`src/rtl/vtg_pkg.sv`:
```
// Shared phase encoding and per-axis timing record for the video timing generator.
package vtg_pkg;

    typedef enum logic [2:0] {
        PH_IDLE = 3'd0,
        PH_SYNC = 3'd1,
        PH_BP   = 3'd2,
        PH_ACT  = 3'd3,
        PH_FP   = 3'd4
    } phase_e;

    typedef struct packed {
        logic [15:0] sync;
        logic [15:0] bp;
        logic [15:0] act;
        logic [15:0] fp;
    } axis_cfg_t;

    // Down-counter reload value; a programmed length of 0 behaves as 1.
    function automatic logic [15:0] lenM1(input logic [15:0] len);
        return (len == 16'd0) ? 16'd0 : len - 16'd1;
    endfunction

endpackage

```
`src/rtl/timing_axis.sv`:
```
// One axis of the raster: four-phase FSM driven by a down counter that moves
// only on step_i, flagging the final step of the front porch.
module timing_axis
    import vtg_pkg::*;
(
    input  logic      clock,
    input  logic      rst,
    input  logic      load_i,
    input  logic      halt_i,
    input  logic      step_i,
    input  axis_cfg_t cfg_i,
    output phase_e    phase_o,
    output logic      periodEnd_o
);

    phase_e      phase_q, phase_d;
    logic [15:0] cnt_q, cnt_d;
    logic        lastCnt;

    assign lastCnt     = (cnt_q == 16'd0);
    assign periodEnd_o = step_i && lastCnt && (phase_q == PH_FP);
    assign phase_o     = phase_q;

    always_ff @(posedge clock) begin
        if (rst) begin
            phase_q <= PH_IDLE;
            cnt_q   <= '0;
        end else begin
            phase_q <= phase_d;
            cnt_q   <= cnt_d;
        end
    end

    // Halt and load override stepping; the counter holds the remaining steps of the phase.
    always_comb begin
        phase_d = phase_q;
        cnt_d   = cnt_q;
        if (halt_i) begin
            phase_d = PH_IDLE;
            cnt_d   = '0;
        end else if (load_i) begin
            phase_d = PH_SYNC;
            cnt_d   = lenM1(cfg_i.sync);
        end else if (step_i && (phase_q != PH_IDLE)) begin
            if (!lastCnt) begin
                cnt_d = cnt_q - 16'd1;
            end else begin
                case (phase_q)
                    PH_SYNC: begin phase_d = PH_BP;   cnt_d = lenM1(cfg_i.bp);   end
                    PH_BP:   begin phase_d = PH_ACT;  cnt_d = lenM1(cfg_i.act);  end
                    PH_ACT:  begin phase_d = PH_FP;   cnt_d = lenM1(cfg_i.fp);   end
                    PH_FP:   begin phase_d = PH_SYNC; cnt_d = lenM1(cfg_i.sync); end
                    default: begin phase_d = PH_IDLE; cnt_d = '0;                end
                endcase
            end
        end
    end

endmodule

```
`src/rtl/video_timing_gen.sv`:
```
// Programmable raster timing generator: horizontal and vertical axes chained
// together, with registered sync/de/position outputs lagging the state by one clock.
module video_timing_gen
    import vtg_pkg::*;
#(
    parameter bit HS_POL = 1'b1,
    parameter bit VS_POL = 1'b1
) (
    input  logic        clock,
    input  logic        rst,
    input  logic        enable,
    input  logic [15:0] hactive,
    input  logic [15:0] hfp,
    input  logic [15:0] hsw,
    input  logic [15:0] hbp,
    input  logic [15:0] vactive,
    input  logic [15:0] vfp,
    input  logic [15:0] vsw,
    input  logic [15:0] vbp,
    output logic        out_vsync,
    output logic        out_hsync,
    output logic        out_de,
    output logic [15:0] xpos,
    output logic [15:0] ypos,
    output logic        frame_start
);

    axis_cfg_t hCfg_q, vCfg_q, hCfgRaw, vCfgRaw, hCfgCur, vCfgCur;
    phase_e    hPhase, vPhase;
    logic      hEnd, vEnd, frameStart, frameHalt, deState, firstPix_q;

    assign hCfgRaw = '{sync: hsw, bp: hbp, act: hactive, fp: hfp};
    assign vCfgRaw = '{sync: vsw, bp: vbp, act: vactive, fp: vfp};

    // A new frame loads straight from the pins so the first sync phase already uses them.
    assign frameStart = enable && ((hPhase == PH_IDLE) || vEnd);
    assign frameHalt  = vEnd && !enable;
    assign hCfgCur    = frameStart ? hCfgRaw : hCfg_q;
    assign vCfgCur    = frameStart ? vCfgRaw : vCfg_q;
    assign deState    = (hPhase == PH_ACT) && (vPhase == PH_ACT);

    timing_axis uHAxis (
        .clock       (clock),
        .rst         (rst),
        .load_i      (frameStart),
        .halt_i      (frameHalt),
        .step_i      (1'b1),
        .cfg_i       (hCfgCur),
        .phase_o     (hPhase),
        .periodEnd_o (hEnd)
    );

    timing_axis uVAxis (
        .clock       (clock),
        .rst         (rst),
        .load_i      (frameStart),
        .halt_i      (frameHalt),
        .step_i      (hEnd),
        .cfg_i       (vCfgCur),
        .phase_o     (vPhase),
        .periodEnd_o (vEnd)
    );

    always_ff @(posedge clock) begin
        if (rst) begin
            hCfg_q <= '0;
            vCfg_q <= '0;
        end else if (frameStart) begin
            hCfg_q <= hCfgRaw;
            vCfg_q <= vCfgRaw;
        end
    end

    // Positions restart at each active run; ypos advances as each active line ends.
    always_ff @(posedge clock) begin
        if (rst) begin
            firstPix_q  <= 1'b0;
            frame_start <= 1'b0;
            out_hsync   <= ~HS_POL;
            out_vsync   <= ~VS_POL;
            out_de      <= 1'b0;
            xpos        <= '0;
            ypos        <= '0;
        end else begin
            firstPix_q  <= frameStart;
            frame_start <= firstPix_q;
            out_hsync   <= (hPhase == PH_SYNC) ? HS_POL : ~HS_POL;
            out_vsync   <= (vPhase == PH_SYNC) ? VS_POL : ~VS_POL;
            out_de      <= deState;
            if (firstPix_q) begin
                xpos <= '0;
                ypos <= '0;
            end else begin
                if (deState) begin
                    xpos <= out_de ? xpos + 16'd1 : 16'd0;
                end
                if (out_de && !deState) begin
                    ypos <= ypos + 16'd1;
                end
            end
        end
    end

endmodule

```
`config.mk`:
```
export PLATFORM = asap7
export DESIGN_NAME = video_timing_gen
export DESIGN_NICKNAME = d
export VERILOG_FILES = /design/src/rtl/vtg_pkg.sv /design/src/rtl/timing_axis.sv /design/src/rtl/video_timing_gen.sv
export SDC_FILE = /design/constraint.sdc
export NUM_CORES = 1
export LEC_CHECK = 0
export CAP_MARGIN = 20
export CELL_PAD_IN_SITES_DETAIL_PLACEMENT = 2
export CELL_PAD_IN_SITES_GLOBAL_PLACEMENT = 2
export CORE_ASPECT_RATIO = 1.25
export CORE_MARGIN = 0.5
export CORE_UTILIZATION = 46
export CORNER = BC
export CTS_BUF_LIST = BUFx2_ASAP7_75t_R BUFx4_ASAP7_75t_R BUFx8_ASAP7_75t_R
export CTS_CLUSTER_DIAMETER = 8
export CTS_CLUSTER_SIZE = 30
export DETAILED_ROUTE_END_ITERATION = 10
export DONT_BUFFER_PORTS = 1
export PLACE_DENSITY_LB_ADDON = 0.1
export SLEW_MARGIN = 10
export SYNTH_ARGS = -nofsm -noshare
export SYNTH_HDL_FRONTEND = slang
export SYNTH_SLANG_ARGS = --single-unit
```
`constraint.sdc`:
```
# times in ps, capacitances in fF
create_clock -name clock -period 1095 [get_ports clock]
set_input_delay 54.75 -clock clock [delete_from_list [all_inputs] [get_ports clock]]
set_output_delay 54.75 -clock clock [all_outputs]
set_load 2 [all_outputs]
```
==> impl_metrics.env, run 1 <==
export IMPL_num_vias=15809
export IMPL_synth_nets=1852
export IMPL_finalCriticalPeriod_ps=579
export IMPL_startpoint_type="flop"
export IMPL_fin_setup_tns_ps=0
export IMPL_max_slew_margin_rel_pct=24.2
export IMPL_avgSynthCellArea_um2=0.123
export IMPL_ir_worst_vdd_mv=1.55
export IMPL_cp_slowest_stage_delay_ps=73
export IMPL_die_area_um2=505
export IMPL_rsz0062_at_grt="false"
export IMPL_endpoint_kind="flop"
export IMPL_cp_data_required_time_ps=1157
export IMPL_grt_pass1_vias=15222
export IMPL_cap_violations=0
export IMPL_drv_slew=0
export IMPL_overflow=0
export IMPL_fin_nets=1786
export IMPL_fp_dieW_um=20.2
export IMPL_layout_worst_path_cycle_share_pct=52.9
export IMPL_comb_power_share_pct=49.0
export IMPL_yosysSeqAreaShare_pct=27.9
export IMPL_yosysTopAreaCell="DFFHQNx1"
export IMPL_tritoncts="built"
export IMPL_power_mw=1.19
export IMPL_drc=0
export IMPL_grt_pass1_wl_mm=8.85
export IMPL_critical_path_class="flop to flop"
export IMPL_power_density_nw_per_um2=5480
export IMPL_max_freq_mhz=1730
export IMPL_pwr_share_clk_pct=19.2
export IMPL_clk_pin_slew_ps=22
export IMPL_core_area_um2=454
export IMPL_cpMaxStageDelayCell="OA21x2"
export IMPL_firstDrtPassIters=4
export IMPL_clk_latency_ps=67
export IMPL_floorplan_rows=88
export IMPL_gp_congestion=0.595
export IMPL_pwr_share_seq_pct=31.8
export IMPL_grt_total_usage_pct=14.1
export IMPL_ys_warn_count=1
export IMPL_cts_setup_buffers=0
export IMPL_h_tree_depth=1
export IMPL_ys_seq_elements=203
export IMPL_yosysUniqueCellTypes=47
export IMPL_synth_cells=1721
export IMPL_crit_chain="AND5x2 -> AND4x2 -> NAND3x1 -> BUFx3 -> OA21x2 -> BUFx6f -> AO21x1 -> OR5x1 -> OA21x2 -> AO32x1 -> AO221x1 -> OA211x2"
export IMPL_worstMarginPinSlew_ps=243
export IMPL_critPathMostFrequentCell="OA21x2"
export IMPL_setup_viol=0
export IMPL_ant_nets=0
export IMPL_clock_sinks=203
export IMPL_root_buffer="BUFx8"
export IMPL_sw_frac_of_total_pct=37.9
export IMPL_io_buffer_count=0
export IMPL_layout_drive_gt1_share_pct=36.8
export IMPL_start_util_pct=46.7
export IMPL_syn_area_um2=212
export IMPL_synthTopCellsByArea="DFFHQNx1 (28%), OA211x2 (8.1%), NOR2x1 (7.1%), XNOR2x2 (6.1%), AND2x2 (5.6%)"
export IMPL_cts_buffers_inserted=18
export IMPL_drtIter0Drc=397
export IMPL_power_switching_mw=0.450
export IMPL_status="completed"
export IMPL_n_antenna_cell=0
export IMPL_critPathMaxFanout=84
export IMPL_dp_hpwl_mm=4.33
export IMPL_n_fill_cell=2986
export IMPL_detail_route_vias_per_cell=8.58
export IMPL_cts_max_path_buffers=3
export IMPL_io_pins=167
export IMPL_hold_class="primary input to flop"
export IMPL_drt_wl_total_mm=6.02
export IMPL_holdBufCountCts=18
export IMPL_fp_dieH_um=25.0
export IMPL_wl_per_cell_um=3.27
export IMPL_cts_resized=0
export IMPL_synth_top_area_share_pct=27.9
export IMPL_intPower_mw=0.737
export IMPL_worst_ep_arrival_time_ps=641
export IMPL_area_delta_synth_final_pct=2.10
export IMPL_clock_skew_ps=8.21
export IMPL_grt_max_degree=90
export IMPL_finalHoldViolations=0
export IMPL_leakage_nw=140
registers in the layout, indices dropped and copies added, names as in the netlist:
| register | flops |
|---|---|
| ypos | 16 |
| vCfg_q | 64 |
| out_de | 1 |
| uHAxis.phase_o | 3 |
| xpos | 16 |
| hCfg_q | 64 |
| uVAxis.cnt_q | 16 |
| frame_start | 1 |
| out_hsync | 1 |
| uVAxis.phase_o | 3 |
| firstPix_q | 1 |
| out_vsync | 1 |
| uHAxis.cnt_q | 16 |
cell usage after synthesis, drive strengths merged:
cell,number
OAI22,19
AOI21,52
OR4,26
OA21,81
AOI22,11
NOR3,2
OA211,147
BUF,113
NOR2,173
AO32,5
XNOR2,81
OR3,48
AND4,24
AOI221,1
AO211,1
AO221,19
OA22,4
AO31,2
AND3,99
OR2,43
NAND3,3
XOR2,25
OR5,12
INV,98
DFFHQN,203
AO222,2
AO21,108
AO22,28
OA31,11
OA222,3
NAND2,109
OAI21,22
AND5,6
AOI211,3
AND2,137
placed cells by master (no fill, tap or decap), drive strengths merged, types with 6 or more instances in the layout:
cell and count:
XOR2 25, AO21 108, OA31 11, OA211 147, INV 102, AOI22 11
AO22 28, OR4 26, OA21 81, OAI21 22, AND3 99, DFFHQN 203
BUF 50, NAND2 109, XNOR2 81, AOI21 52, NOR2 173, AND2 137
OAI22 19, AND5 6, AO221 19, OR5 12, OR2 43, AND4 24
OR3 48
final cells by class:
cell class | count | area, um^2 | share of cell area [%]
tap | 176 | 5.13 | 2.37
clock inverter | 9 | 2.39 | 1.10
inverter | 98 | 4.29 | 1.98
clock buffer | 23 | 3.82 | 1.76
timing repair buffer | 27 | 2.26 | 1.04
multi-input combinational | 1307 | 139 | 64.4
sequential | 203 | 59.2 | 27.3
cells by family (layout without fill, tap and decap cells):
kind of cell           Yosys count  in the layout  synth area share [%]
buffers and inverters          211            157                  6.34
XOR/XNOR                       106            106                  8.02
flip-flops                     203            203                  27.9
AND/OR/NAND/NOR                682            682                  29.3
AO/OA/AOI/OAI                  519            519                  28.4
metrics by stage:
| stage | instance area [um^2] | util (%) | setup WS [ps] | cells | hold WS (ps) |
|---|---|---|---|---|---|
| after detailed placement | 209 | 46.0 | 549 | 1792 | 36.7 |
| after CTS | 216 | 47.7 | 550 | 1842 | 0.277 |
| after floorplan | 212 | - | 734 | 1721 | 35.6 |
| after global routing | 217 | 47.7 | 513 | 1843 | 1.57 |
| final | 217 | 47.7 | 516 | 1843 | 2.42 |
| after global placement | 209 | 46.0 | 556 | 1791 | 36.6 |
final timing paths:
check                                    start                      endpoint  slack (ps)  cells past startpoint
hold / removal                         vbp[11]         vCfg_q[43]$_SDFF_PP0_           2                      3
hold reg to reg          firstPix_q$_SDFF_PP0_        frame_start$_SDFF_PP0_          37                      1
setup / recovery  uVAxis.cnt_q[2]$_SDFFE_PP0P_  uHAxis.cnt_q[0]$_SDFFE_PP0P_         516                     12
setup reg to reg  uVAxis.cnt_q[2]$_SDFFE_PP0P_  uHAxis.cnt_q[0]$_SDFFE_PP0P_         516                     12
power by group through the flow:
stage | Clock [mW] | Sequential, mW | Combinational, mW
after floorplan | 0 | 0.379 | 0.527
after global placement | 0 | 0.387 | 0.569
after detailed placement | 0 | 0.387 | 0.573
after CTS | 0.230 | 0.377 | 0.578
after global routing | 0.239 | 0.379 | 0.601
final | 0.228 | 0.377 | 0.582
worst max-delay path: cells and delay by family, from the launching register on:
| kind | cells | cell delay, ps |
|---|---|---|
| AOI/OAI and AO/OA | 6 | 228 |
| and+or+nand+nor | 4 | 133 |
| DFF | 1 | 54 |
| buffers and inverters | 2 | 75 |
routing by layer:
layer	part of all wire [%]	GRT usage, %	up-vias	wire [um]
M1	-	-	5946	-
M2	35	28.1	9004	2100
M3	55	33.5	713	3290
M4	6.6	2.56	146	396
M5	3.9	3.45	0	234
M6	0	0	0	0
M7	0	0	-	0
(Power assumes the default switching activity.)
==> inputs of run 2 (changes only) <==
--- a/config.mk
+++ b/config.mk
@@ -10,7 +10,7 @@
 export CELL_PAD_IN_SITES_GLOBAL_PLACEMENT = 2
 export CORE_ASPECT_RATIO = 1.25
 export CORE_MARGIN = 0.5
-export CORE_UTILIZATION = 46
+export CORE_UTILIZATION = 43
 export CORNER = BC
 export CTS_BUF_LIST = BUFx2_ASAP7_75t_R BUFx4_ASAP7_75t_R BUFx8_ASAP7_75t_R
 export CTS_CLUSTER_DIAMETER = 8
==> constraint.sdc (replaced) <==
# times in ps, capacitances in fF
create_clock -name clock -period 600 [get_ports clock]
set_input_delay 30 -clock clock [delete_from_list [all_inputs] [get_ports clock]]
set_output_delay 30 -clock clock [all_outputs]
set_load 2 [all_outputs]
==> run 2 against run 1 <==
  * Die area rose by 6.7%
  * Count of clock-buffer cells in the layout rose by 1
  * Critical path depth fell by 1
==> impl_metrics.env, run 2 (synthesized netlist as in run 1, its figures left out) <==
export IMPL_io_pins=167
export IMPL_hold_slack_ps=3.39
export IMPL_dp_cells=1808
export IMPL_firstDrtPassIters=4
export IMPL_m4_wirelength_um=396
export IMPL_critPathMaxFanout=44
export IMPL_rsz0062_at_grt="false"
export IMPL_die_area_um2=539
export IMPL_finalHoldViolations=0
export IMPL_r2r_start="uVAxis.cnt_q[2]$_SDFFE_PP0P_"
export IMPL_grt_pass1_wl_mm=9.58
export IMPL_layout_commonest_cell="BUFx2"
export IMPL_fp_dieH_um=25.8
export IMPL_detail_route_vias_per_cell=8.18
export IMPL_n_antenna_cell=0
export IMPL_fin_setup_tns_ps=0
export IMPL_worstMarginPinSlew_ps=158
export IMPL_clk_latency_ps=65
export IMPL_wl_per_cell_um=3.14
export IMPL_start_util_pct=43.6
export IMPL_max_freq_mhz=2100
export IMPL_mostFrequentLayoutCells="BUFx2 (225), DFFHQNx1 (203), NOR2x1 (173), OA211x2 (147), AND2x2 (136)"
export IMPL_reg2reg_slack_ps=124
export IMPL_floorplan_rows=91
export IMPL_tritoncts="built"
export IMPL_area_delta_synth_final_pct=9.93
export IMPL_cap_violations=0
export IMPL_root_buffer="BUFx8"
export IMPL_layout_drive_gt1_share_pct=44.2
export IMPL_n_fill_cell=3256
export IMPL_crit_start="uVAxis.cnt_q[2]$_SDFFE_PP0P_"
export IMPL_drtIter0Drc=251
export IMPL_drt_wl_total_mm=6.49
export IMPL_fp_dieW_um=20.9
export IMPL_layout_worst_path_cycle_share_pct=79.3
export IMPL_clock_sinks=203
export IMPL_cp_data_required_time_ps=655
export IMPL_largest_registers="hCfg_q: 64 flops, vCfg_q: 64 flops"
export IMPL_power_density_nw_per_um2=9640
export IMPL_hold_class="primary input to flop"
export IMPL_grt_pass1_vias=16501
export IMPL_critical_path_class="flop to flop"
export IMPL_max_slew_margin_rel_pct=50.5
export IMPL_clk_pin_slew_ps=15
export IMPL_core_area_um2=487
export IMPL_cts_buffers_inserted=20
export IMPL_overflow=0
export IMPL_grt_max_degree=74
export IMPL_h_tree_depth=1
export IMPL_cts_max_path_buffers=3
export IMPL_leakage_nw=152
export IMPL_startpoint_type="flop"
export IMPL_status="completed"
export IMPL_clock_skew_ps=6.64
export IMPL_wl_m3_mm=3.64
export IMPL_gp_congestion=0.581
export IMPL_setup_viol=0
export IMPL_endpoint="uHAxis.cnt_q[11]$_SDFFE_PP0P_"
export IMPL_worst_ep_arrival_time_ps=531
export IMPL_io_buffer_count=0
export IMPL_dp_hpwl_mm=4.42
export IMPL_num_vias=16925
export IMPL_drv_slew=0
export IMPL_grt_total_usage_pct=14.3
export IMPL_ant_nets=0
export IMPL_power_mw=2.25
export IMPL_ir_worst_vdd_mv=2.14
export IMPL_fin_nets=2004
export IMPL_endpoint_kind="flop"
export IMPL_wl_m2_mm=2.28
export IMPL_drc=0
export IMPL_finalCriticalPeriod_ps=476
export IMPL_fin_cells=2068
export IMPL_reg2reg_depth=11
export IMPL_r2r_end="uHAxis.cnt_q[11]$_SDFFE_PP0P_"
## run 2: power by group
group / internal (mW) / switching (mW) / total [mW]
clock: 0.200 / 0.238 / 0.438
combinational: 0.573 / 0.546 / 1.12
sequential: 0.622 / 0.0675 / 0.690
## run 2: repair_timing
item,CTS,global route
hold buffers,224,1
setup endpoints to repair,0,0
endpoints found under the hold margin,120,1
setup buffers,0,0
## run 2: worst max-delay path, stage by stage (launching register included)
cell	delay, ps
DFFHQNx1	53
AND5x2	38
AND4x2	45
AND3x1	48
AO21x2	62
BUFx6f	34
NOR2x1	17
AO21x1	25
OR3x1	25
XOR2x2	27
AO221x1	21
AO22x2	17
## run 2: worst min-delay path by stage
| stage | start | end | slack (ps) | depth (start not counted) |
|---|---|---|---|---|
| floorplan | hsw[7] | hCfg_q[55]$_SDFF_PP0_ | 34 | 2 |
| global placement | hsw[7] | hCfg_q[55]$_SDFF_PP0_ | 35 | 2 |
| detailed placement | rst | hCfg_q[63]$_SDFF_PP0_ | 35 | 1 |
| CTS | hfp[10] | hCfg_q[10]$_SDFF_PP0_ | 0.02 | 5 |
| global route | vsw[14] | vCfg_q[62]$_SDFF_PP0_ | 2 | 4 |
| finish | vfp[4] | vCfg_q[4]$_SDFF_PP0_ | 3 | 4 |
## run 2: per-stage QoR
step	util [%]	cell area (um^2)	setup slack [ps]
finish	47.9	233	124
global route	47.9	233	115
CTS	47.9	233	132
detailed placement	43.1	210	126
global placement	43.1	210	136
floorplan	-	212	239
## run 2: layout make-up
class / count / area (um^2) / area share, %
clock buffer: 24 / 4.10 / 1.76
clock inverter: 11 / 2.55 / 1.09
inverter: 98 / 4.29 / 1.84
multi-input combinational: 1307 / 139 / 59.8
sequential: 203 / 59.2 / 25.4
tap: 182 / 5.31 / 2.28
timing repair buffer: 243 / 18.3 / 7.83
## run 2: layer usage
metal  up-vias  track usage [%]  part of all wire [%]
M3         698             34.3                    56
M6           0                0                     0
M7           -                0                     0
M5           0             2.58                   2.7
M1        6383                -                     -
M2        9709             28.6                    35
M4         135             2.39                   6.1
==> inputs of run 3 (changes only) <==
--- a/config.mk
+++ b/config.mk
@@ -10,7 +10,7 @@
 export CELL_PAD_IN_SITES_GLOBAL_PLACEMENT = 2
 export CORE_ASPECT_RATIO = 1.25
 export CORE_MARGIN = 0.5
-export CORE_UTILIZATION = 43
+export CORE_UTILIZATION = 38
 export CORNER = BC
 export CTS_BUF_LIST = BUFx2_ASAP7_75t_R BUFx4_ASAP7_75t_R BUFx8_ASAP7_75t_R
 export CTS_CLUSTER_DIAMETER = 8
==> constraint.sdc (replaced) <==
# times in ps, capacitances in fF
create_clock -name clock -period 400 [get_ports clock]
set_input_delay 20 -clock clock [delete_from_list [all_inputs] [get_ports clock]]
set_output_delay 20 -clock clock [all_outputs]
set_load 2 [all_outputs]
==> run 3 against run 2 <==
  * Non-clock buffer count rose by 197
  * Clock skew decreased by 1.5 ps
  * Sequential share of layout area decreased by 1.7 points
  * Maximum frequency is 21% higher
  * First-iteration DRC count is 35% higher
==> impl_metrics.env, run 3 (synthesized netlist as in run 1, its figures left out) <==
export IMPL_grt_total_usage_pct=13.5
export IMPL_n_fill_cell=3708
export IMPL_io_buffer_count=0
export IMPL_start_util_pct=38.5
export IMPL_die_area_um2=607
export IMPL_layout_worst_path_cycle_share_pct=98.1
export IMPL_critPathMaxFanout=30
export IMPL_dp_cells=1873
export IMPL_dp_hpwl_mm=4.80
export IMPL_critical_path_class="flop to flop"
export IMPL_cts_buffers_inserted=21
export IMPL_root_buffer="BUFx8"
export IMPL_max_slew_margin_rel_pct=45.1
export IMPL_rsz0062_at_grt="false"
export IMPL_status="completed"
export IMPL_n_antenna_cell=0
export IMPL_cap_violations=0
export IMPL_layout_drive_gt1_share_pct=49.5
export IMPL_io_pins=167
export IMPL_cts_setup_buffers=0
export IMPL_holdBufCountCts=369
export IMPL_ir_worst_vdd_mv=4.28
export IMPL_core_area_um2=552
export IMPL_fin_cells=2280
export IMPL_drt_wl_total_mm=6.94
export IMPL_setup_viol=0
export IMPL_layout_commonest_cell="BUFx2"
export IMPL_wl_per_cell_um=3.04
export IMPL_hold_class="primary input to flop"
export IMPL_power_density_nw_per_um2=14000
export IMPL_detail_route_vias_per_cell=7.78
export IMPL_drc=0
export IMPL_multi_input_area_um2=139
export IMPL_cts_max_path_buffers=3
export IMPL_firstDrtPassIters=4
export IMPL_grt_pass1_wl_mm=10.3
export IMPL_fin_nets=2202
export IMPL_finalCriticalPeriod_ps=393
export IMPL_floorplan_rows=97
export IMPL_fp_dieH_um=27.4
export IMPL_area_delta_synth_final_pct=17.7
export IMPL_num_vias=17735
export IMPL_grt_max_degree=78
export IMPL_cp_data_required_time_ps=456
export IMPL_clock_sinks=203
export IMPL_grt_pass1_vias=17627
export IMPL_gp_congestion=0.567
export IMPL_fin_setup_tns_ps=0
export IMPL_clk_pin_slew_ps=16
export IMPL_startpoint_type="flop"
export IMPL_tritoncts="built"
export IMPL_mostFrequentLayoutCells="BUFx2 (369), DFFHQNx1 (203), NOR2x1 (173), OA211x2 (147), AND2x2 (136)"
export IMPL_leakage_nw=165
export IMPL_drtIter0Drc=339
export IMPL_largest_registers="hCfg_q: 64 flops, vCfg_q: 64 flops"
export IMPL_finalHoldViolations=0
export IMPL_worstMarginPinSlew_ps=176
export IMPL_max_freq_mhz=2550
export IMPL_seqCellArea_um2=59.2
export IMPL_fp_dieW_um=22.1
export IMPL_clk_latency_ps=65
export IMPL_clock_skew_ps=5.18
export IMPL_overflow=0
export IMPL_drv_slew=0
export IMPL_ant_nets=0
export IMPL_worst_ep_arrival_time_ps=448
export IMPL_endpoint_kind="flop"
export IMPL_h_tree_depth=1
[run 3: cell types whose count changed in the layout (fill, tap and decap cells not counted), moves of 2 or more]
cell	change
BUFx3	+43
INVx3	+4
CKINVDCx5p33	+3
CKINVDCx11	-2
BUFx6f	+10
BUFx2	+144
[run 3: path summary, 6_finish.rpt]
path | start | to | slack, ps | depth (start not counted)
worst max-delay path | uHAxis.cnt_q[12]$_SDFFE_PP0P_ | uHAxis.cnt_q[6]$_SDFFE_PP0P_ | 7 | 13
worst min-delay path | vactive[3] | uVAxis.cnt_q[6]$_SDFFE_PP0P_ | 3 | 5
worst max register to register | uHAxis.cnt_q[12]$_SDFFE_PP0P_ | uHAxis.cnt_q[6]$_SDFFE_PP0P_ | 7 | 13
worst min register to register | uHAxis.cnt_q[14]$_SDFFE_PP0P_ | uHAxis.cnt_q[14]$_SDFFE_PP0P_ | 48 | 1
[run 3: critical path: stages (launching register included)]
cell,delay [ps]
DFFHQNx1,49
AND4x1,34
AND2x2,25
AND3x1,41
AO21x2,30
BUFx6f,22
BUFx3,34
NAND2x1,9
BUFx2,15
OA21x2,15
XOR2x2,27
AO221x1,20
AO21x1,14
AO22x2,18
[run 3: where the power goes]
part | internal [mW] | total [mW] | switching [mW] | leakage (nW)
logic | 0.965 | 1.86 | 0.891 | 128
registers | 0.934 | 1.01 | 0.0780 | 33.0
clock network | 0.283 | 0.632 | 0.348 | 4.66
[run 3: stage by stage]
step | hold slack (ps) | instance area (um^2) | utilization (%) | power (mW) | worst slack, ps
floorplan | 23.9 | 212 | - | 2.48 | 38.9
global placement | 21.2 | 216 | 39.1 | 2.69 | 22.6
detailed placement | 22.8 | 216 | 39.1 | 2.70 | 19.0
CTS | 0.183 | 250 | 45.2 | 3.50 | 21.7
global route | 0.648 | 250 | 45.2 | 3.60 | 0.801
finish | 3.05 | 250 | 45.2 | 3.50 | 7.47
[run 3: cell type report]
| type | instances | area share [%] |
|---|---|---|
| flip-flops and latches | 203 | 23.7 |
| well taps | 194 | 2.27 |
| clock buffers | 23 | 1.57 |
| multi-input cells | 1307 | 55.9 |
| repair buffers | 440 | 13.6 |
| inverters | 98 | 1.72 |
| clock inverters | 15 | 1.22 |
[run 3: per-layer routing]
metal,wire [um],global-route usage (%),up-vias
M2,2510,27.3,10201
M5,163,2.21,0
M4,372,2.28,125
M6,0,0,0
M3,3890,32.6,628
M7,0,0,-
M1,-,-,6781
